This run uses the ASAP7 PDK with modified .lib files. The gates' delay, capacitance and power values were changed, so the results differ from those of the original ASAP7. The other PDK files (.lef, .gds, wire RC) are unchanged.

`src/rtl/deser400_tp_scan_if.sv`:
```
// Signal bundle between the deser400 test-point scan sequencer (slave) and the
// block that controls it and returns the mux output (master).
interface deser400_tp_scan_if #(
   parameter int DW = 16
);
   logic          scan_en;
   logic          scan_once;
   logic [DW-1:0] dwell;
   logic [5:0]    man_sela;
   logic [5:0]    man_selb;
   logic          tpa;
   logic [5:0]    sela;
   logic [5:0]    selb;
   logic          busy;
   logic          res_valid;
   logic [5:0]    res_sel;
   logic [DW-1:0] res_count;
   logic          scan_done;

   modport master (
      output scan_en, scan_once, dwell, man_sela, man_selb, tpa,
      input  sela, selb, busy, res_valid, res_sel, res_count, scan_done
   );

   modport slave (
      input  scan_en, scan_once, dwell, man_sela, man_selb, tpa,
      output sela, selb, busy, res_valid, res_sel, res_count, scan_done
   );
endinterface

```
`src/rtl/deser400_tp_scan.sv`:
```
// Test-point scan sequencer for the deser400 mux: manual select pass-through, or an
// automatic sweep of all 52 points reporting the tpa high-count for each one.
module deser400_tp_scan #(
   parameter int SETTLE = 2,   // must cover the 2-stage mux pipeline
   parameter int DW     = 16
) (
   input  logic              clk,
   input  logic              reset,
   deser400_tp_scan_if.slave bus
);

   localparam int              SW          = (SETTLE > 1) ? $clog2(SETTLE) : 1;
   localparam logic [SW-1:0]   SETTLE_LOAD = SW'(SETTLE - 1);
   localparam logic [5:0]      LAST_POINT  = 6'h3C;
   localparam logic [3:0]      LAST_CHAN   = 4'd12;

   typedef enum logic [1:0] {
      ST_IDLE,
      ST_SETTLE,
      ST_MEASURE,
      ST_REPORT
   } state_t;

   state_t        state;
   state_t        state_next;
   logic [SW-1:0] settle_cnt;
   logic [DW-1:0] dwell_cnt;
   logic [DW-1:0] count;
   logic [DW-1:0] dwell_load;
   logic [DW-1:0] count_final;
   logic          once_q;
   logic          start_scan;
   logic          enter_settle;
   logic          report_now;
   logic          last_point;

   assign dwell_load  = (bus.dwell == '0) ? DW'(1) : bus.dwell;
   assign count_final = count + DW'(bus.tpa);
   assign last_point  = (bus.sela == LAST_POINT);

   // Channels run 0..12; the group carry out of group 3 wraps back to point 6'h00.
   function automatic logic [5:0] next_point(input logic [5:0] p);
      logic [1:0] grp;
      logic [3:0] chan;
      grp  = p[5:4];
      chan = p[3:0];
      if (chan >= LAST_CHAN) begin
         grp  = grp + 2'd1;
         chan = 4'd0;
      end else begin
         chan = chan + 4'd1;
      end
      return {grp, chan};
   endfunction

   always_ff @(posedge clk or posedge reset) begin
      if (reset) state <= ST_IDLE;
      else       state <= state_next;
   end

   // NOTE: every signal driven here gets a default first, so no path leaves one
   // unassigned and no latch is inferred.
   always_comb begin
      state_next   = state;
      start_scan   = 1'b0;
      enter_settle = 1'b0;
      report_now   = 1'b0;
      case (state)
         ST_IDLE: begin
            if (bus.scan_en) begin
               state_next   = ST_SETTLE;
               start_scan   = 1'b1;
               enter_settle = 1'b1;
            end
         end
         ST_SETTLE: begin
            if (!bus.scan_en)          state_next = ST_IDLE;
            else if (settle_cnt == '0) state_next = ST_MEASURE;
         end
         ST_MEASURE: begin
            if (!bus.scan_en) begin
               state_next = ST_IDLE;
            end else if (dwell_cnt == DW'(1)) begin
               state_next = ST_REPORT;
               report_now = 1'b1;
            end
         end
         ST_REPORT: begin
            if (!bus.scan_en || (last_point && once_q)) begin
               state_next = ST_IDLE;
            end else begin
               state_next   = ST_SETTLE;
               enter_settle = 1'b1;
            end
         end
         default: state_next = ST_IDLE;
      endcase
   end

   // NOTE: sequential state uses non-blocking assignments so every register
   // samples the pre-edge values regardless of statement order.
   always_ff @(posedge clk or posedge reset) begin
      if (reset) begin
         bus.sela      <= '0;
         bus.selb      <= '0;
         bus.busy      <= 1'b0;
         bus.res_valid <= 1'b0;
         bus.res_sel   <= '0;
         bus.res_count <= '0;
         bus.scan_done <= 1'b0;
         settle_cnt    <= '0;
         dwell_cnt     <= '0;
         count         <= '0;
         once_q        <= 1'b0;
      end else begin
         bus.selb      <= bus.man_selb;
         bus.busy      <= (state_next != ST_IDLE);
         bus.res_valid <= report_now;
         bus.scan_done <= report_now && last_point && once_q;

         case (state)
            ST_IDLE: begin
               if (start_scan) begin
                  bus.sela <= 6'h00;
                  once_q   <= bus.scan_once;
               end else begin
                  bus.sela <= bus.man_sela;
               end
            end
            ST_SETTLE: begin
               if (settle_cnt != '0) settle_cnt <= settle_cnt - SW'(1);
               else                  count      <= '0;
            end
            ST_MEASURE: begin
               count     <= count_final;
               dwell_cnt <= dwell_cnt - DW'(1);
            end
            ST_REPORT: bus.sela <= next_point(bus.sela);
            default: ;
         endcase

         if (enter_settle) begin
            settle_cnt <= SETTLE_LOAD;
            dwell_cnt  <= dwell_load;
         end

         // Result fields load on the same edge that raises res_valid and then hold.
         if (report_now) begin
            bus.res_sel   <= bus.sela;
            bus.res_count <= count_final;
         end
      end
   end

endmodule

```
`src/flat_wrapper.sv`:
```
// flat-port wrapper written by rule: the top's interface ports become plain ports
module deser400_tp_scan_flat 
#(
   parameter int SETTLE = 2,                                         
   parameter int DW     = 16
)
  (clk, reset, bus_scan_en, bus_scan_once, bus_dwell, bus_man_sela, bus_man_selb, bus_tpa, bus_sela, bus_selb, bus_busy, bus_res_valid, bus_res_sel, bus_res_count, bus_scan_done);
  deser400_tp_scan_if #(.DW(DW)) bus_i ();
  input  logic clk;
  input  logic reset;
  input wire logic [$bits(bus_i.scan_en)-1:0] bus_scan_en;
  input wire logic [$bits(bus_i.scan_once)-1:0] bus_scan_once;
  input wire logic [$bits(bus_i.dwell)-1:0] bus_dwell;
  input wire logic [$bits(bus_i.man_sela)-1:0] bus_man_sela;
  input wire logic [$bits(bus_i.man_selb)-1:0] bus_man_selb;
  input wire logic [$bits(bus_i.tpa)-1:0] bus_tpa;
  output wire logic [$bits(bus_i.sela)-1:0] bus_sela;
  output wire logic [$bits(bus_i.selb)-1:0] bus_selb;
  output wire logic [$bits(bus_i.busy)-1:0] bus_busy;
  output wire logic [$bits(bus_i.res_valid)-1:0] bus_res_valid;
  output wire logic [$bits(bus_i.res_sel)-1:0] bus_res_sel;
  output wire logic [$bits(bus_i.res_count)-1:0] bus_res_count;
  output wire logic [$bits(bus_i.scan_done)-1:0] bus_scan_done;
  assign bus_i.scan_en = bus_scan_en;
  assign bus_i.scan_once = bus_scan_once;
  assign bus_i.dwell = bus_dwell;
  assign bus_i.man_sela = bus_man_sela;
  assign bus_i.man_selb = bus_man_selb;
  assign bus_i.tpa = bus_tpa;
  assign bus_sela = bus_i.sela;
  assign bus_selb = bus_i.selb;
  assign bus_busy = bus_i.busy;
  assign bus_res_valid = bus_i.res_valid;
  assign bus_res_sel = bus_i.res_sel;
  assign bus_res_count = bus_i.res_count;
  assign bus_scan_done = bus_i.scan_done;
  deser400_tp_scan #(.SETTLE(SETTLE), .DW(DW)) u_core (.clk(clk), .reset(reset), .bus(bus_i));
endmodule
```
`config.mk`:
```
export PLATFORM = asap7
export DESIGN_NAME = deser400_tp_scan_flat
export DESIGN_NICKNAME = d
export VERILOG_FILES = /design/src/rtl/deser400_tp_scan_if.sv /design/src/rtl/deser400_tp_scan.sv /design/src/flat_wrapper.sv
export SDC_FILE = /design/constraint.sdc
export NUM_CORES = 1
export LEC_CHECK = 0
export CORE_MARGIN = 1.5
export CORE_UTILIZATION = 42
export CORNER = TC
export CTS_CLUSTER_DIAMETER = 8
export DETAILED_ROUTE_END_ITERATION = 12
export DONT_BUFFER_PORTS = 1
export SLEW_MARGIN = 20
export SYNTH_ARGS = -nofsm -noshare
export SYNTH_HDL_FRONTEND = slang
export SYNTH_SLANG_ARGS = --single-unit
export TC_NLDM_LIB_FILES = /design/modified/asap7sc7p5t_AO_RVT_TT_nldm_211120.lib /design/modified/asap7sc7p5t_INVBUF_RVT_TT_nldm_220122.lib /design/modified/asap7sc7p5t_OA_RVT_TT_nldm_211120.lib /design/modified/asap7sc7p5t_SIMPLE_RVT_TT_nldm_211120.lib /design/modified/asap7sc7p5t_SEQ_RVT_TT_nldm_220123.lib
```
`constraint.sdc`:
```
# times in ps, capacitances in fF
create_clock -name clk -period 425 [get_ports clk]
set_clock_uncertainty 15 [all_clocks]
set_input_delay 21.25 -clock clk [delete_from_list [all_inputs] [get_ports clk]]
set_output_delay 21.25 -clock clk [all_outputs]
set_load 2 [all_outputs]
```
`asap7_excerpts/config.mk`:
```
# Excerpt of asap7/config.mk
# A value set with ?= is a default, which the design's own settings replace.
export DONT_USE_CELLS          = *x1p*_ASAP7* *xp*_ASAP7*
export DONT_USE_CELLS          += SDF* ICG*
export IO_PLACER_H             ?= M4
export IO_PLACER_V             ?= M5
export PLACE_DENSITY ?= 0.60
export MIN_ROUTING_LAYER       ?= M2
export MIN_CLK_ROUTING_LAYER   ?= M4
export MAX_ROUTING_LAYER       ?= M7
```
`asap7_excerpts/tech.lef`:
```
# Excerpt of asap7/lef/asap7_tech_1x_201209.lef
LAYER M1
  TYPE ROUTING ;
  DIRECTION VERTICAL ;
  PITCH 0.036 ;
  WIDTH 0.018 ;
END M1
LAYER M2
  TYPE ROUTING ;
  DIRECTION HORIZONTAL ;
  WIDTH 0.018 ;
  PITCH 0.045 0.036 ;
END M2
LAYER M3
  TYPE ROUTING ;
  DIRECTION VERTICAL ;
  PITCH 0.036 ;
  WIDTH 0.018 ;
END M3
LAYER M4
  TYPE ROUTING ;
  DIRECTION HORIZONTAL ;
  PITCH 0.048 ;
  WIDTH 0.024 ;
END M4
LAYER M5
  TYPE ROUTING ;
  DIRECTION VERTICAL ;
  PITCH 0.048 ;
  WIDTH 0.024 ;
END M5
LAYER M6
  TYPE ROUTING ;
  DIRECTION HORIZONTAL ;
  PITCH 0.064 ;
  WIDTH 0.032 ;
END M6
LAYER M7
  TYPE ROUTING ;
  DIRECTION VERTICAL ;
  PITCH 0.064 ;
  WIDTH 0.032 ;
  TYPE ROUTING ;
  DIRECTION VERTICAL ;
END M7
# Excerpt of asap7/lef/asap7sc7p5t_28_R_1x_220121a.lef
SITE asap7sc7p5t
  CLASS CORE ;
  SIZE 0.054 BY 0.270 ;
END asap7sc7p5t
```
`asap7_excerpts/setRC.tcl`:
```
# Excerpt of asap7/setRC.tcl
# kohm/um and fF/um, for estimates until the routed wires are extracted.
set_layer_rc -layer M2 -resistance 4.62311E-02 -capacitance 1.84542E-01
set_layer_rc -layer M3 -resistance 3.63251E-02 -capacitance 1.53955E-01
set_layer_rc -layer M4 -resistance 2.03083E-02 -capacitance 1.89434E-01
set_layer_rc -layer M5 -resistance 1.93005E-02 -capacitance 1.71593E-01
set_layer_rc -layer M6 -resistance 1.18619E-02 -capacitance 1.76146E-01
set_layer_rc -layer M7 -resistance 1.25311E-02 -capacitance 1.47030E-01
set_wire_rc -signal -resistance 3.23151E-02 -capacitance 1.73323E-01
set_wire_rc -clock -resistance 5.13971E-02 -capacitance 1.44549E-01
```
`asap7_excerpts/modified/cells.lib`:
```
/* modified .lib (not the original values) */
/* An excerpt, not the whole library; the values are the modified ones that the flow read. It holds,
   for a selection of cell families, the type with the most instances after synthesis of the first
   run. Some cells of the worst setup path after synthesis of the first run are included. Some of
   that path's arcs have their delay table, with only the index points near the path's slews and
   loads. Where several tables fit an arc's edges, the slowest sets its delay; tables that set no
   delay on this path are left out. The other tables are samples, cut to their first index points.
   Units and nominal conditions, the same in each file, are given once. Everything else is left out.
   */
/* /design/modified/asap7sc7p5t_AO_RVT_TT_nldm_211120.lib (modified) */
library (asap7sc7p5t_AO_RVT_TT_nldm_211120) {
  delay_model : table_lookup;
  capacitive_load_unit (1,ff);
  leakage_power_unit : "1pW";
  time_unit : "1ps";
  voltage_unit : "1V";
  nom_voltage : 0.7;
  lu_table_template (delay_template_7x7_x1) {
    variable_1 : input_net_transition;
    variable_2 : total_output_net_capacitance;
  }
  power_lut_template (power_template_7x7_x1) {
    variable_1 : input_transition_time;
    variable_2 : total_output_net_capacitance;
  }
  cell (AO21x1_ASAP7_75t_R) {
    area : 0.08748;
    leakage_power () {
      value : 133.466;
    }
    pin (Y) {
      direction : output;
      function : "(A1 * A2) + (B)";
      timing () {
        related_pin : "A2";
        timing_sense : positive_unate;
        timing_type : combinational;
        cell_rise (delay_template_7x7_x1) {
          index_1 ("5, 10");
          index_2 ("0.72, 1.44, 2.88");
          values ( \
            "11.4266, 13.6715, 17.7533", \
            "12.4639, 14.7042, 18.7887" \
          );
        }
      }
      internal_power () {
        related_pin : "B";
        when : "(!A1 * !A2)";
        rise_power (power_template_7x7_x1) {
          index_1 ("5, 10");
          index_2 ("0.72, 1.44");
          values ( \
            "0.0849005, 0.0883058", \
            "0.0814061, 0.0846191" \
          );
        }
      }
    }
    pin (A1) {
      direction : input;
      capacitance : 0.411459;
      rise_capacitance : 0.411459;
      fall_capacitance : 0.405134;
    }
    pin (A2) {
      direction : input;
      capacitance : 0.421815;
      rise_capacitance : 0.421815;
      fall_capacitance : 0.421511;
    }
    pin (B) {
      direction : input;
      capacitance : 0.422345;
      rise_capacitance : 0.417737;
      fall_capacitance : 0.422345;
    }
  }
}
/* /design/modified/asap7sc7p5t_INVBUF_RVT_TT_nldm_220122.lib (modified) */
library (asap7sc7p5t_INVBUF_RVT_TT_nldm_211120) {
  lu_table_template (delay_template_7x7_x1) {
    variable_1 : input_net_transition;
    variable_2 : total_output_net_capacitance;
  }
  power_lut_template (power_template_7x7_x1) {
    variable_1 : input_transition_time;
    variable_2 : total_output_net_capacitance;
  }
  cell (BUFx2_ASAP7_75t_R) {
    area : 0.0729;
    leakage_power () {
      value : 94.1339;
    }
    pin (Y) {
      direction : output;
      function : "A";
      internal_power () {
        related_pin : "A";
        rise_power (power_template_7x7_x1) {
          index_1 ("5, 10, 20");
          index_2 ("1.44, 2.88, 5.76");
          values ( \
            "0.172055, 0.180283, 0.187713", \
            "0.168447, 0.175991, 0.184405", \
            "0.160935, 0.165752, 0.171154" \
          );
        }
      }
    }
    pin (A) {
      direction : input;
      capacitance : 0.42208;
      rise_capacitance : 0.42208;
      fall_capacitance : 0.422042;
    }
  }
  cell (BUFx6f_ASAP7_75t_R) {
    area : 0.1458;
    pin (Y) {
      direction : output;
      function : "A";
      timing () {
        related_pin : "A";
        timing_sense : positive_unate;
        timing_type : combinational;
        cell_fall (delay_template_7x7_x1) {
          index_1 ("10, 20");
          index_2 ("2.88, 5.76");
          values ( \
            "13.9718, 15.7496", \
            "16.7957, 18.5483" \
          );
        }
      }
    }
    pin (A) {
      direction : input;
      capacitance : 0.950267;
      rise_capacitance : 0.949335;
      fall_capacitance : 0.950267;
    }
  }
  cell (INVx1_ASAP7_75t_R) {
    area : 0.04374;
    leakage_power () {
      value : 42.9734;
    }
    pin (Y) {
      direction : output;
      function : "!A";
      timing () {
        related_pin : "A";
        timing_sense : negative_unate;
        timing_type : combinational;
        cell_rise (delay_template_7x7_x1) {
          index_1 ("5, 10");
          index_2 ("0.72, 1.44, 2.88");
          values ( \
            "5.87108, 8.36506, 13.2392", \
            "7.39446, 9.87351, 14.716" \
          );
        }
      }
    }
    pin (A) {
      direction : input;
      capacitance : 0.471145;
      rise_capacitance : 0.471145;
      fall_capacitance : 0.470932;
    }
  }
}
/* /design/modified/asap7sc7p5t_OA_RVT_TT_nldm_211120.lib (modified) */
library (asap7sc7p5t_OA_RVT_TT_nldm_211120) {
  lu_table_template (delay_template_7x7_x1) {
    variable_1 : input_net_transition;
    variable_2 : total_output_net_capacitance;
  }
  cell (OA21x2_ASAP7_75t_R) {
    area : 0.10206;
    leakage_power () {
      value : 149.37;
    }
    pin (Y) {
      direction : output;
      function : "(A1 * B) + (A2 * B)";
      timing () {
        related_pin : "A1";
        timing_sense : positive_unate;
        timing_type : combinational;
        cell_rise (delay_template_7x7_x1) {
          index_1 ("5, 10, 20");
          index_2 ("1.44, 2.88, 5.76");
          values ( \
            "18.9314, 22.2414, 27.9865", \
            "20.2964, 23.6042, 29.3422", \
            "23.2675, 26.5251, 32.2731" \
          );
        }
      }
    }
    pin (A1) {
      direction : input;
      capacitance : 0.4382;
      rise_capacitance : 0.432245;
      fall_capacitance : 0.4382;
    }
    pin (A2) {
      direction : input;
      capacitance : 0.462064;
      rise_capacitance : 0.4613;
      fall_capacitance : 0.462064;
    }
    pin (B) {
      direction : input;
      capacitance : 0.452397;
      rise_capacitance : 0.452397;
      fall_capacitance : 0.446438;
    }
  }
}
/* /design/modified/asap7sc7p5t_SIMPLE_RVT_TT_nldm_211120.lib (modified) */
library (asap7sc7p5t_SIMPLE_RVT_TT_nldm_211120) {
  lu_table_template (delay_template_7x7_x1) {
    variable_1 : input_net_transition;
    variable_2 : total_output_net_capacitance;
  }
  cell (AND3x1_ASAP7_75t_R) {
    area : 0.08748;
    leakage_power () {
      value : 76.5776;
    }
    pin (Y) {
      direction : output;
      function : "(A * B * C)";
      timing () {
        related_pin : "A";
        timing_sense : positive_unate;
        timing_type : combinational;
        cell_rise (delay_template_7x7_x1) {
          index_1 ("5, 10, 20");
          index_2 ("0.72, 1.44");
          values ( \
            "16.6464, 19.5211", \
            "17.6312, 20.5418", \
            "19.8095, 22.6364" \
          );
        }
      }
    }
    pin (A) {
      direction : input;
      capacitance : 0.55437;
      rise_capacitance : 0.553756;
      fall_capacitance : 0.55437;
    }
    pin (B) {
      direction : input;
      capacitance : 0.519834;
      rise_capacitance : 0.519834;
      fall_capacitance : 0.508635;
    }
    pin (C) {
      direction : input;
      capacitance : 0.519153;
      rise_capacitance : 0.519153;
      fall_capacitance : 0.50692;
    }
  }
  cell (NAND2x1_ASAP7_75t_R) {
    area : 0.08748;
    leakage_power () {
      value : 52.9166;
    }
    pin (Y) {
      direction : output;
      function : "(!A) + (!B)";
      timing () {
        related_pin : "A";
        timing_sense : negative_unate;
        timing_type : combinational;
        cell_rise (delay_template_7x7_x1) {
          index_1 ("5, 10");
          index_2 ("0.72, 1.44, 2.88");
          values ( \
            "13.3865, 17.2103, 24.6684", \
            "15.5993, 19.5487, 26.9819" \
          );
        }
      }
    }
    pin (A) {
      direction : input;
      capacitance : 1.04959;
      rise_capacitance : 1.04959;
      fall_capacitance : 1.01121;
    }
    pin (B) {
      direction : input;
      capacitance : 1.04975;
      rise_capacitance : 1.04817;
      fall_capacitance : 1.04975;
    }
  }
  cell (NOR2x1_ASAP7_75t_R) {
    area : 0.08748;
    leakage_power () {
      value : 68.1121;
    }
    pin (Y) {
      direction : output;
      function : "(!A * !B)";
      timing () {
        related_pin : "A";
        timing_sense : negative_unate;
        timing_type : combinational;
        cell_rise (delay_template_7x7_x1) {
          index_1 ("5, 10, 20");
          index_2 ("0.72, 1.44, 2.88");
          values ( \
            "9.4011, 12.243, 17.8417", \
            "10.9242, 13.7885, 19.4163", \
            "13.3423, 16.5296, 22.1876" \
          );
        }
      }
    }
    pin (A) {
      direction : input;
      capacitance : 1.06144;
      rise_capacitance : 1.02157;
      fall_capacitance : 1.06144;
    }
    pin (B) {
      direction : input;
      capacitance : 1.07821;
      rise_capacitance : 1.07821;
      fall_capacitance : 1.07559;
    }
  }
  cell (OR2x2_ASAP7_75t_R) {
    area : 0.08748;
    leakage_power () {
      value : 94.6172;
    }
    pin (Y) {
      direction : output;
      function : "(A) + (B)";
    }
    pin (A) {
      direction : input;
      capacitance : 0.521919;
      rise_capacitance : 0.510322;
      fall_capacitance : 0.521919;
    }
    pin (B) {
      direction : input;
      capacitance : 0.536387;
      rise_capacitance : 0.536387;
      fall_capacitance : 0.535146;
    }
  }
  cell (OR4x1_ASAP7_75t_R) {
    area : 0.10206;
    pin (Y) {
      direction : output;
      function : "(A) + (B) + (C) + (D)";
      timing () {
        related_pin : "D";
        timing_sense : positive_unate;
        timing_type : combinational;
        cell_fall (delay_template_7x7_x1) {
          index_1 ("10, 20, 40");
          index_2 ("0.72, 1.44");
          values ( \
            "43.3373, 48.0042", \
            "45.4813, 50.1723", \
            "49.4054, 54.0827" \
          );
        }
      }
    }
    pin (A) {
      direction : input;
      capacitance : 0.61406;
      rise_capacitance : 0.61406;
      fall_capacitance : 0.610273;
    }
    pin (B) {
      direction : input;
      capacitance : 0.568411;
      rise_capacitance : 0.557306;
      fall_capacitance : 0.568411;
    }
    pin (C) {
      direction : input;
      capacitance : 0.56421;
      rise_capacitance : 0.55314;
      fall_capacitance : 0.56421;
    }
    pin (D) {
      direction : input;
      capacitance : 0.584249;
      rise_capacitance : 0.571436;
      fall_capacitance : 0.584249;
    }
  }
  cell (OR5x1_ASAP7_75t_R) {
    area : 0.11664;
    pin (Y) {
      direction : output;
      function : "(A) + (B) + (C) + (D) + (E)";
      timing () {
        related_pin : "C";
        timing_sense : positive_unate;
        timing_type : combinational;
        cell_fall (delay_template_7x7_x1) {
          index_1 ("5, 10");
          index_2 ("1.44, 2.88");
          values ( \
            "54.7114, 63.0478", \
            "55.9526, 64.3133" \
          );
        }
      }
    }
    pin (A) {
      direction : input;
      capacitance : 0.532161;
      rise_capacitance : 0.532161;
      fall_capacitance : 0.530756;
    }
    pin (B) {
      direction : input;
      capacitance : 0.483757;
      rise_capacitance : 0.471901;
      fall_capacitance : 0.483757;
    }
    pin (C) {
      direction : input;
      capacitance : 0.482046;
      rise_capacitance : 0.46985;
      fall_capacitance : 0.482046;
    }
    pin (D) {
      direction : input;
      capacitance : 0.482695;
      rise_capacitance : 0.470752;
      fall_capacitance : 0.482695;
    }
    pin (E) {
      direction : input;
      capacitance : 0.521122;
      rise_capacitance : 0.508314;
      fall_capacitance : 0.521122;
    }
  }
  cell (TIEHIx1_ASAP7_75t_R) {
    area : 0.04374;
    leakage_power () {
      value : 0.964516;
    }
    pin (H) {
      direction : output;
      function : "1";
    }
  }
  cell (XOR2x2_ASAP7_75t_R) {
    area : 0.16038;
    leakage_power () {
      value : 153.149;
    }
    pin (Y) {
      direction : output;
      function : "(A * !B) + (!A * B)";
      timing () {
        related_pin : "B";
        timing_sense : negative_unate;
        timing_type : combinational;
        when : "A";
        cell_rise (delay_template_7x7_x1) {
          index_1 ("20, 40");
          index_2 ("1.44, 2.88");
          values ( \
            "36.9846, 40.6989", \
            "42.7434, 46.5222" \
          );
        }
      }
    }
    pin (A) {
      direction : input;
      capacitance : 0.764295;
      rise_capacitance : 0.696492;
      fall_capacitance : 0.764295;
    }
    pin (B) {
      direction : input;
      capacitance : 0.806786;
      rise_capacitance : 0.806786;
      fall_capacitance : 0.8004;
    }
  }
}
/* /design/modified/asap7sc7p5t_SEQ_RVT_TT_nldm_220123.lib (modified) */
library (asap7sc7p5t_SEQ_RVT_TT_nldm_220123) {
  lu_table_template (delay_template_7x7) {
    variable_1 : input_net_transition;
    variable_2 : total_output_net_capacitance;
  }
  power_lut_template (passive_power_template_7x1) {
    variable_1 : input_transition_time;
  }
  cell (DFFASRHQNx1_ASAP7_75t_R) {
    area : 0.37908;
    leakage_power () {
      value : 158.705;
    }
    pin (QN) {
      direction : output;
      function : "IQN";
      timing () {
        related_pin : "CLK";
        timing_sense : non_unate;
        timing_type : rising_edge;
        cell_fall (delay_template_7x7) {
          index_1 ("5, 10, 20");
          index_2 ("1.44, 2.88");
          values ( \
            "54.0637, 62.511", \
            "55.6678, 64.1192", \
            "58.7917, 67.2448" \
          );
        }
      }
    }
    pin (CLK) {
      direction : input;
      capacitance : 0.337916;
      rise_capacitance : 0.337916;
      fall_capacitance : 0.3366;
      internal_power () {
        when : "(!D * !RESETN * !SETN * !QN)";
        rise_power (passive_power_template_7x1) {
          index_1 ("5, 10");
          values ( \
            "0.355129, 0.351264" \
          );
        }
      }
    }
    pin (D) {
      direction : input;
      capacitance : 0.410026;
      rise_capacitance : 0.410026;
      fall_capacitance : 0.407891;
    }
    pin (RESETN) {
      direction : input;
      capacitance : 0.540047;
      rise_capacitance : 0.540047;
      fall_capacitance : 0.538247;
    }
    pin (SETN) {
      direction : input;
      capacitance : 0.787999;
      rise_capacitance : 0.786385;
      fall_capacitance : 0.787999;
    }
    ff (IQN,IQNN) {
      clear : "!SETN";
      clocked_on : "CLK";
      next_state : "!D";
      preset : "!RESETN";
    }
  }
}
```
Results with the modified .lib:
# Cells and area after synthesis of the first run, for the excerpt's cell types
[synth_cells_by_type] cell="DFFASRHQNx1" n=73 area_um2=27.673
[synth_cells_by_type] cell="INVx1" n=57 area_um2=2.493
[synth_cells_by_type] cell="BUFx2" n=48 area_um2=3.499
[synth_cells_by_type] cell="AO21x1" n=38 area_um2=3.324
[synth_cells_by_type] cell="OA21x2" n=25 area_um2=2.552
[synth_cells_by_type] cell="OR2x2" n=19 area_um2=1.662
[synth_cells_by_type] cell="NAND2x1" n=18 area_um2=1.575
[synth_cells_by_type] cell="NOR2x1" n=17 area_um2=1.487
[synth_cells_by_type] cell="AND3x1" n=13 area_um2=1.137
[synth_cells_by_type] cell="XOR2x2" n=10 area_um2=1.604
[synth_cells_by_type] cell="OR4x1" n=10 area_um2=1.021
[synth_cells_by_type] cell="OR5x1" n=4 area_um2=0.467
[synth_cells_by_type] cell="BUFx6f" n=3 area_um2=0.437
[synth_cells_by_type] cell="TIEHIx1" n=1 area_um2=0.044
[synth_cells_by_type] cell="other types (19)" n=102 area_um2=12.320
[synth_cells_by_type] cell="total" n=438 area_um2=61.294

# Cell delays on the worst setup path before layout of the first run
# No wires, ideal clock.
[synth_path_start] path_type="reg-to-reg" launch_clk_at_ps=0.0
[synth_arcs] cell="DFFASRHQNx1" pins="CLK->QN" edge_in_out="rise->fall" input_transition_ps=0.0 fanout=1 output_load_fF=1.85 arc_delay_ps=54.9 out_arrival_ps=54.9
[synth_arcs] cell="BUFx12f" pins="A->Y" edge_in_out="fall->fall" input_transition_ps=28.6 fanout=7 output_load_fF=4.50 arc_delay_ps=18.7 out_arrival_ps=73.6
[synth_arcs] cell="OR4x1" pins="B->Y" edge_in_out="fall->fall" input_transition_ps=6.6 fanout=1 output_load_fF=0.58 arc_delay_ps=39.0 out_arrival_ps=112.5
[synth_arcs] cell="OR4x1" pins="D->Y" edge_in_out="fall->fall" input_transition_ps=15.1 fanout=1 output_load_fF=0.95 arc_delay_ps=45.9 out_arrival_ps=158.5
[synth_arcs] cell="BUFx6f" pins="A->Y" edge_in_out="fall->fall" input_transition_ps=18.3 fanout=8 output_load_fF=5.24 arc_delay_ps=17.8 out_arrival_ps=176.2
[synth_arcs] cell="OR5x1" pins="C->Y" edge_in_out="fall->fall" input_transition_ps=8.5 fanout=3 output_load_fF=2.47 arc_delay_ps=61.5 out_arrival_ps=237.7
[synth_arcs] cell="XOR2x2" pins="B->Y" edge_in_out="fall->rise" input_transition_ps=33.2 fanout=1 output_load_fF=0.42 arc_delay_ps=38.1 out_arrival_ps=275.9
[synth_arcs] cell="AO21x1" pins="A2->Y" edge_in_out="rise->rise" input_transition_ps=8.7 fanout=1 output_load_fF=0.95 arc_delay_ps=12.9 out_arrival_ps=288.8
[synth_arcs] cell="BUFx6f" pins="A->Y" edge_in_out="rise->rise" input_transition_ps=8.8 fanout=1 output_load_fF=0.41 arc_delay_ps=11.0 out_arrival_ps=299.8
[synth_capture] arrival_time_ps=299.8 t_required_ps=393.2 path_slack_ps=93.5

Results with the modified .lib:
==> summary.txt, run 1 <==
Routing
  – Wirelength, routed: 1.23 mm
  – Via-to-Cell Ratio: roughly 6.4
  – Drc violations: 0
  – DR vias: 4312
  – Routed WL per cell: 1.84 um
  – DR iter-0 viols: 113
  – 1st-pass router iterations: 4
  – DRT antenna net count: 0

Job
  – Max cap viols: 0

Placed design
  – Worst slack, placed: 71.7 ps
  – Placed insts: 546
  – DPL Wire Length: 812 um
  – Gpl congestion: 0.532
  – Port bufs: 0

Global route
  – Largest net degree at the start of global routing: 74
  – GRT Total Usage: 6.74%
  – Total grt overflow: 0
  – Global-route wire length before repair: 2.00 mm
  – Number of global-route vias before repair: between 4k and 5k

Clock network
  – CTS tree: done
  – Clock Sink Count: 73
  – Clock buffer depth: 2
  – Worst-Skew Late Latency: 46 ps
  – Clock Pin Slew Worst Setup and Hold Paths: about 16 ps
  – Clk root buf: BUFx4
  – Post-CTS Resized: 0
  – CTS Buf Count: 9
  – H-tree depth: 3

Setup path
  – Worst path arrival time: 373 ps
  – Required @ worst endpoint: 442 ps
  – Critical Path Fanout Max: 8
  – Crit path kind: register to register
  – Crit start category: register
  – Most frequent CP cell: OR4x1
  – Crit-path cells: OR4x1 > OR4x1 > OR5x1 > XOR2x2 > AO21x1
  – Worst path max stage delay: 79 ps
  – Setup crit end kind: register
  – Slowest CP cell: DFFASRHQNx1

Synthesis
  – Yosys warns: 1
  – Cells after Synth: 438
  – Mapped Avg Cell Area: 0.140 um^2
  – Area leader, netlist: DFFASRHQNx1
  – Mapped cell area: between 60 and 70 um^2
  – Synth top area share: a little under half
  – Synthesis-stage register bit count: 73
  – Distinct cells, synth: 33
  – Seq/Total Area, Yosys: 45.1%
  – Area contributors post-synth: DFFASRHQNx1 45%, BUFx2 5.7%, AO21x1 5.4%

Floorplan
  – Core area: around 140 um^2
  – Rows: 44
  – Die Y: 15.1 um
  – Die X-Extent: 15.1 um
  – Die area: 227 um^2
  – Starting Density: 42.8%
  – IO Count: 70

Timing
  – Slew HR: 29.6%
  – Final setup fails: 0
  – Fmax: approximately 2.8 GHz
  – Final hold vios: 0
  – Post-layout min period: ~360 ps
  – Final worst slack: 68.3 ps
  – RSZ-0062 raised after global routing: false
  – Max-slew violations: 0
  – Slew @ Worst Pin: 225 ps
  – Final Cycle Share: approximately 84%
  – TNS Setup: 0 ps

Final layout
  – Share of layout cells above drive strength 1: 34.4%
  – Antenna diode count: 0
  – Fin nets: 610
  – Post-route insts no fill: 669
  – Area grow syn2layout: 18.0%

Power
  – Total Power: 780 uW
  – Leak: 36.6 nW
  – PD cells: 10800 mW/mm^2
  – Worst VDD drop: 0.00270 V

Worst hold path
  – Min-Delay Path Class: input pin to register

Run status
  – Status: completed
## cells by family (layout without fill, tap and decap cells)
kind of cell | Yosys count | count (layout) | share of synthesized area, %
flops | 73 | 73 | 45.1
xor+xnor | 16 | 16 | 4.19
simple gates | 116 | 116 | 17.6
other cells | 1 | 73 | 0.0714
buf+inv | 111 | 182 | 11.4
compound gates | 121 | 121 | 21.6
## path summary, 6_finish.rpt
kind / startpoint / endpoint / slack [ps] / cells past startpoint
hold reg to reg: u_core.count[15]$_DFFE_PP0P_ / u_core.count[15]$_DFFE_PP0P_ / 34 / 1
setup reg to reg: u_core.count[3]$_DFFE_PP0P_ / u_core.bus.res_count[14]$_DFFE_PP0P_ / 68 / 5
min in group asynchronous: reset / u_core.bus.res_sel[5]$_DFFE_PP0P_ / 6 / 2
max in group asynchronous: reset / u_core.dwell_cnt[6]$_DFFE_PP0P_ / 340 / 2
hold / removal: bus_man_sela[0] / u_core.bus.sela[0]$_DFFE_PP0P_ / 4 / 5
setup / recovery: u_core.count[3]$_DFFE_PP0P_ / u_core.bus.res_count[14]$_DFFE_PP0P_ / 68 / 5
## per-stage QoR
stage               cell area [um^2]  utilization, %  hold WS (ps)
finish                          72.3            50.6          4.09
floorplan                       64.4               -         -3.40
global placement                62.7            43.8         -3.34
CTS                             72.2            50.5         0.978
global route                    72.3            50.6          1.31
detailed placement              62.7            43.8         -3.33
## cell usage after synthesis, drive strengths merged
| library cell | count |
|---|---|
| AND2 | 9 |
| AND3 | 13 |
| AND4 | 4 |
| AND5 | 6 |
| AO21 | 38 |
| AO221 | 8 |
| AO32 | 6 |
| AOI21 | 14 |
| AOI211 | 1 |
| AOI22 | 2 |
| BUF | 54 |
| DFFASRHQN | 73 |
| INV | 57 |
| NAND2 | 18 |
| NOR2 | 17 |
| NOR3 | 2 |
| OA21 | 25 |
| OA211 | 3 |
| OA31 | 1 |
| OA33 | 1 |
| OAI21 | 18 |
| OAI22 | 4 |
| OR2 | 19 |
| OR3 | 14 |
| OR4 | 10 |
| OR5 | 4 |
| TIEHI | 1 |
| XNOR2 | 6 |
| XOR2 | 10 |
## metal layers
metal	vias to the layer above	wire, um	global-route usage, %
M1	1659	-	-
M2	2409	495	15.2
M3	203	599	13.5
M4	41	93	1.89
M5	0	40	2.33
M6	0	0	0
M7	-	0	0
## flip-flops by register name (all words and copies together), names as in the netlist
| signal | flops |
|---|---|
| u_core.dwell_cnt | 16 |
| u_core.bus.busy | 1 |
| u_core.once_q | 1 |
| u_core.settle_cnt | 1 |
| u_core.bus.res_valid | 1 |
| u_core.bus.res_sel | 6 |
| u_core.bus.scan_done | 1 |
| u_core.bus.sela | 6 |
| u_core.bus.selb | 6 |
| u_core.state | 2 |
| u_core.count | 16 |
| u_core.bus.res_count | 16 |
## layout by cell type, fill, tap and decap left out, types with 17 or more instances in the layout
cell type,instances
OR2x2,19
AO21x1,38
DFFASRHQNx1,73
NAND2x1,18
TIEHIx1,73
INVx1,56
BUFx2,110
NOR2x1,17
OA21x2,25
OAI21x1,18
## worst max-delay path: cells and delay by family, from the launching register on
family	cells	cell delay (ps)
DFF	1	79
AOI/OAI and AO/OA	1	12
and+or+nand+nor	3	196
xor gates and xnor gates	1	39
## report_power, final
| group | internal (mW) | switching [mW] |
|---|---|---|
| Sequential | 0.294 | 0.0527 |
| Combinational | 0.174 | 0.133 |
| Clock | 0.0705 | 0.0559 |
| Total | 0.538 | 0.241 |
## repair_timing
item	CTS	global route
setup buffers	0	0
endpoints found under the hold margin	77	1
hold buffers	107	1
setup endpoints to repair	0	0
## cell type report
cell class                 instances  area [um^2]
tap                               88         2.57
timing repair buffer             110         8.05
tie                               73         3.19
fill                             733         70.7
multi-input combinational        253         26.6
inverter                          57         2.51
clock buffer                      14         1.65
clock inverter                     1       0.0875
sequential                        73         27.7
Note: power is estimated with default switching activity, not from simulation.
==> run 2, diff against run 1 <==
clock period = 320 ps   (was 425 ps; I/O delays follow)
Results with the modified .lib:
==> run 2 against run 1 <==
Net effect:
- the run now ends with negative hold slack unresolved
- sequential cell count unchanged
- count of clock-buffer cells in the layout decreased by 2
- utilization increased by 2.0 points
- total power increased by 39%
- non-clock buffer count increased by 30
- sequential share of layout area decreased by 1.4 points
- critical endpoint is now u_core.bus.res_count[13]$_DFFE_PP0P_
- critical path type unchanged
==> summary.txt, run 2 (synthesis results as in run 1) <==
Clock network
  – CTS tree: done
  – Setup bufs post-CTS: 0
  – Clock Pin Slew Worst Setup and Hold Paths: 17 ps
  – H-tree depth: 3
  – Clk root buf: BUFx4
  – CTS Buf Count: 9
  – Clock Sink Count: 73
  – Clock buffer depth: 2
  – Worst-Skew Late Latency: 48 ps
  – Post-CTS Resized: 0

Timing
  – RSZ-0062 raised after global routing: false
  – Post-layout min period: 311 ps
  – Max-slew violations: 0
  – Final Cycle Share: 97.1%
  – Hold slack: -1.97 ps
  – Slew HR: 30.0%
  – Final hold vios: 4
  – Fmax: 3.22 GHz
  – Final setup fails: 0
  – Final worst slack: about 9 ps
  – Slew @ Worst Pin: 224 ps

Power
  – PD cells: approximately 14000 mW/mm^2
  – Total Power: about 1.1 mW
  – Leak: 39.8 nW
  – Worst VDD drop: slightly below 0.004 V

Setup path
  – FF-to-FF End: u_core.bus.res_count[13]$_DFFE_PP0P_
  – R2R depth: 5
  – Worst R2R Setup Slack: 9 ps
  – Critical Path Fanout Max: 4
  – Critical Path Source: u_core.count[6]$_DFFE_PP0P_
  – Setup crit end kind: register
  – Required @ worst endpoint: ~340 ps
  – Crit path kind: register to register
  – Worst path arrival time: 327 ps
  – CP endpoint: u_core.bus.res_count[13]$_DFFE_PP0P_
  – Crit start category: register
  – Reg2reg start: u_core.count[6]$_DFFE_PP0P_

Placed design
  – Gpl congestion: 0.531
  – Worst slack, placed: approximately 14 ps
  – Placed insts: ~570
  – Port bufs: 0
  – DPL Wire Length: 850 um

Routing
  – DR iter-0 viols: 101
  – Drc violations: 0
  – Wirelength, routed: 1.27 mm
  – 1st-pass router iterations: 4
  – Via-to-Cell Ratio: 6.58
  – Routed WL per cell: approximately 1.8 um
  – DRT antenna net count: 0
  – DR vias: between 4k and 5k

Final layout
  – Antenna diode count: 0
  – Fill count: 736
  – Reg area: ~28 um^2
  – Post-route insts no fill: 700
  – Area grow syn2layout: 22.6%
  – Most common cell after layout, fill and taps aside: BUFx2
  – Fin nets: 640
  – Share of layout cells above drive strength 1: approximately 38%
  – Post-layout util: 52.5%
  – Commonest cells after routing, fill and taps aside: 119 x BUFx2, 73 x DFFASRHQNx1, 73 x TIEHIx1, 56 x INVx1, 38 x AO21x1
  – Top Registers: u_core.bus.res_count (16), u_core.count (16), u_core.dwell_cnt (16)
  – Multi-input logic area: 26.6 um^2

Job
  – Max cap viols: 0

Floorplan
  – Die area: 227 um^2
  – Rows: 44
  – Die X-Extent: 15.1 um
  – Starting Density: 42.8%
  – IO Count: 70
  – Die Y: 15.1 um
  – Core area: 143 um^2

Global route
  – GRT Total Usage: under 10%
  – Total grt overflow: 0
  – Largest net degree at the start of global routing: 74
  – Global-route wire length before repair: 2.03 mm
  – Number of global-route vias before repair: about 4.2k

Run status
  – Failing checks: negative hold slack
  – Status: finished with violations

Worst hold path
  – Min-Delay Path Class: input pin to asynchronous set/reset pin
==> run 2: changes by cell type in the layout (fill, tap and decap cells not counted) <==
cell    previous run  this run
INVx4              1         0
BUFx8              1         0
BUFx2            110       119
BUFx3              2        21
BUFx24             0         1
INVx5              0         1
INVx3              0         3
==> run 2: timing repair <==
action                                 CTS  global route
setup endpoints to repair                0             0
endpoints found under the hold margin  114             2
hold buffers                           117             2
==> run 2: where the power goes <==
part	switching, mW	total [mW]	internal [mW]
Clock	0.0803	0.192	0.112
Sequential	0.0627	0.453	0.390
Combinational	0.190	0.440	0.250
Total	0.333	1.08	0.752
==> run 2: routing by layer <==
| layer | GRT usage, % | up-vias | wire, um |
|---|---|---|---|
| M2 | 15.5 | 2593 | 501 |
| M6 | 0 | 0 | 0 |
| M3 | 13.5 | 252 | 619 |
| M1 | - | 1720 | - |
| M7 | 0 | - | 0 |
| M5 | 2.24 | 0 | 42 |
| M4 | 2.13 | 43 | 107 |
==> run 2: how the worst min path moves through the flow <==
stage	slack, ps	to
after floorplan	-9	u_core.bus.selb[0]$_DFF_PP0_
after global placement	-9	u_core.bus.selb[1]$_DFF_PP0_
after detailed placement	-9	u_core.bus.selb[1]$_DFF_PP0_
after CTS	0.2	u_core.bus.sela[3]$_DFFE_PP0P_
after global routing	0.7	u_core.bus.selb[5]$_DFF_PP0_
final	-2	u_core.bus.selb[3]$_DFF_PP0_
==> run 2: final cells by class <==
type,count,share of cell area [%]
Clock buffer,12,2.35
Clock inverter,4,0.427
Inverter,57,3.34
Multi-Input combinational cell,253,35.4
Sequential cell,73,36.8
Tap cell,88,3.42
Tie cell,73,4.25
Timing Repair Buffer,140,14.0
==> run 2: stage by stage <==
| stage | cell area, um^2 | setup TNS (ps) |
|---|---|---|
| 5_1_grt | 75.1 | 0 |
| 3_3_place_gp | 64.4 | 0 |
| 6_report | 75.1 | 0 |
| 2_1_floorplan | 64.4 | -0.705 |
| 4_1_cts | 75.0 | 0 |
| 3_5_place_dp | 64.4 | 0 |
==> run 2: worst max-delay path, stage by stage, from the launching register on <==
cell and delay [ps]:
DFFASRHQNx1 65, OR3x1 38, OR5x1 68, OR4x1 59, XOR2x2 38, AO21x1 11
==> run 3, diff against run 2 <==
CORE_UTILIZATION = 32   (was 42)
Results with the modified .lib:
==> run 3 against run 2 <==
Net effect:
- the flow still finishes with violations (negative hold slack)
- via count is 2.6% lower
- final area is 0.49% lower
- utilization is 12 points lower
- non-clock buffer count is 3 lower
- count of clock-buffer cells in the layout stayed put
- global-route usage is 1.3 points lower
- fmax is 0.62% lower
- die area is 25% higher
- cell count is 1.0% higher
- critical path type unchanged
==> summary.txt, run 3 (synthesis results as in run 1) <==
Timing
  – RSZ-0062 raised after global routing: false
  – Max-slew violations: 0
  – Final Cycle Share: 97.7%
  – Final worst slack: 7.30 ps
  – Final hold vios: 18
  – Final setup fails: 0
  – Slew @ Worst Pin: 226 ps
  – Hold slack: -3.32 ps
  – Fmax: 3.20 GHz
  – Post-layout min period: 313 ps
  – Slew HR: 29.3%

Placed design
  – Placed insts: 576
  – Cell area after placement: 64.7 um^2
  – DPL Wire Length: 863 um
  – Gpl congestion: 0.534
  – Worst slack, placed: 10.3 ps
  – Port bufs: 0

Global route
  – Number of global-route vias before repair: 4178
  – Total grt overflow: 0
  – GRT Total Usage: 5.57%
  – Largest net degree at the start of global routing: 74
  – Global-route wire length before repair: 2.06 mm

Setup path
  – Worst R2R Setup Slack: around 7.3 ps
  – Crit start category: register
  – Reg2reg start: u_core.count[6]$_DFFE_PP0P_
  – Worst path max stage delay: 66 ps
  – Crit path kind: register to register
  – Required @ worst endpoint: approximately 340 ps
  – FF-to-FF End: u_core.bus.res_count[11]$_DFFE_PP0P_
  – Critical Path Fanout Max: 4
  – Crit-path cells: OR4x1 > OR4x1 > OR4x1 > XOR2x2 > AO21x1
  – Worst path arrival time: 330 ps
  – Most frequent CP cell: OR4x1
  – Setup crit end kind: register
  – R2R depth: 5
  – Slowest CP cell: DFFASRHQNx1

Power
  – PD cells: 14000 mW/mm^2
  – Leak: approximately 39 nW
  – P_sw: 325 uW
  – Switching share of total power: 31.1%
  – Share of power burned in the clock network: 14.8%
  – Worst VDD drop: 0.00309 V
  – Flop pwr share: 43.3%
  – Power share of the combinational group: 41.9%
  – Internal power: about 720 uW

Final layout
  – Fin nets: 637
  – Share of layout cells above drive strength 1: 37.2%
  – Final instance area: 74.8 um^2
  – Fill count: 896
  – Most common cell after layout, fill and taps aside: BUFx2
  – Top Registers: u_core.bus.res_count (16), u_core.count (16), u_core.dwell_cnt (16)
  – Commonest cells after routing, fill and taps aside: 118 x BUFx2, 73 x DFFASRHQNx1, 73 x TIEHIx1, 56 x INVx1, 38 x AO21x1
  – Antenna diode count: 0
  – Post-route insts no fill: 707
  – Area grow syn2layout: 22.0%

Clock network
  – H-tree depth: 3
  – Clock Sink Count: 73
  – Worst-Skew Late Latency: ~47 ps
  – Clk root buf: BUFx4
  – Clock Pin Slew Worst Setup and Hold Paths: 15 ps
  – CTS Buf Count: 9
  – Clock buffer depth: 2
  – CTS tree: done
  – Setup bufs post-CTS: 0

Floorplan
  – Starting Density: 32.8%
  – IO Count: 70
  – Die area: 284 um^2
  – Core area: 187 um^2
  – Die X-Extent: 16.8 um
  – Die Y: 16.8 um
  – Rows: 50

Routing
  – Wirelength, routed: 1.27 mm
  – 1st-pass router iterations: 4
  – DR vias: 4487
  – DR iter-0 viols: 114
  – DRT antenna net count: 0
  – Routed WL per cell: around 1.8 um
  – Via-to-Cell Ratio: 6.35
  – Drc violations: 0

Worst hold path
  – Min-Delay Path Class: input pin to asynchronous set/reset pin

Run status
  – Failing checks: negative hold slack
  – Status: finished with violations

Job
  – Max cap viols: 0
==> run 3: cell types whose count changed in the layout (fill, tap and decap cells not counted), sizes merged <==
cell and change:
BUF -3, INV -2
==> run 3: worst max-delay path by stage <==
stage | startpoint | end | slack [ps]
finish | u_core.count[6]$_DFFE_PP0P_ | u_core.bus.res_count[11]$_DFFE_PP0P_ | 7
global route | u_core.count[6]$_DFFE_PP0P_ | u_core.bus.res_count[11]$_DFFE_PP0P_ | 1
CTS | u_core.count[6]$_DFFE_PP0P_ | u_core.bus.res_count[13]$_DFFE_PP0P_ | 8
detailed placement | u_core.count[6]$_DFFE_PP0P_ | u_core.bus.res_count[11]$_DFFE_PP0P_ | 10
global placement | u_core.count[6]$_DFFE_PP0P_ | u_core.bus.res_count[11]$_DFFE_PP0P_ | 14
floorplan | u_core.count[4]$_DFFE_PP0P_ | u_core.bus.res_count[14]$_DFFE_PP0P_ | -0.7
==> run 3: per-stage QoR <==
| step | total power [mW] | utilization [%] | setup TNS (ps) | hold slack [ps] |
|---|---|---|---|---|
| floorplan | 0.795 | - | -0.705 | -8.65 |
| global placement | 0.808 | 34.7 | 0 | -8.59 |
| detailed placement | 0.812 | 34.7 | 0 | -8.60 |
| CTS | 1.05 | 40.0 | 0 | 0.186 |
| global route | 1.09 | 40.1 | 0 | 0.604 |
| finish | 1.05 | 40.1 | 0 | -3.32 |
==> run 3: routing by layer <==
layer,vias up,share of wire (%),track usage [%],wire length [um]
M6,0,0,0,0
M5,0,3.2,1.43,41
M2,2484,39,12.4,491
M7,-,0,0,0
M3,241,49,10.9,622
M4,50,9.3,2.40,119
M1,1712,-,-,-
==> run 3: final cells by class <==
cell class	count	area (um^2)	share of cell area [%]
tap	100	2.92	3.90
sequential	73	27.7	37.0
multi-input combinational	253	26.6	35.6
inverter	57	2.51	3.35
tie	73	3.19	4.27
timing repair buffer	137	10.3	13.8
clock buffer	12	1.40	1.87
clock inverter	2	0.146	0.195
==> run 3: what timing repair did <==
item	4_1_cts	5_1_grt
hold buffers	116	1
resized for setup	0	0
endpoints found under the hold margin	114	1
endpoints found under the setup margin	0	0
==> run 3: critical path, delay by kind of cell, from the launching register on <==
kind | cells | cell delay [ps]
flops | 1 | 66
xor+xnor | 1 | 39
simple gates | 3 | 167
compound gates | 1 | 12
==> run 3: power by group through the flow <==
stage / clock, mW / combinational (mW) / sequential, mW
floorplan: 0 / 0.356 / 0.439
global placement: 0 / 0.349 / 0.458
detailed placement: 0 / 0.353 / 0.459
CTS: 0.159 / 0.436 / 0.452
global route: 0.167 / 0.462 / 0.459
finish: 0.155 / 0.438 / 0.453
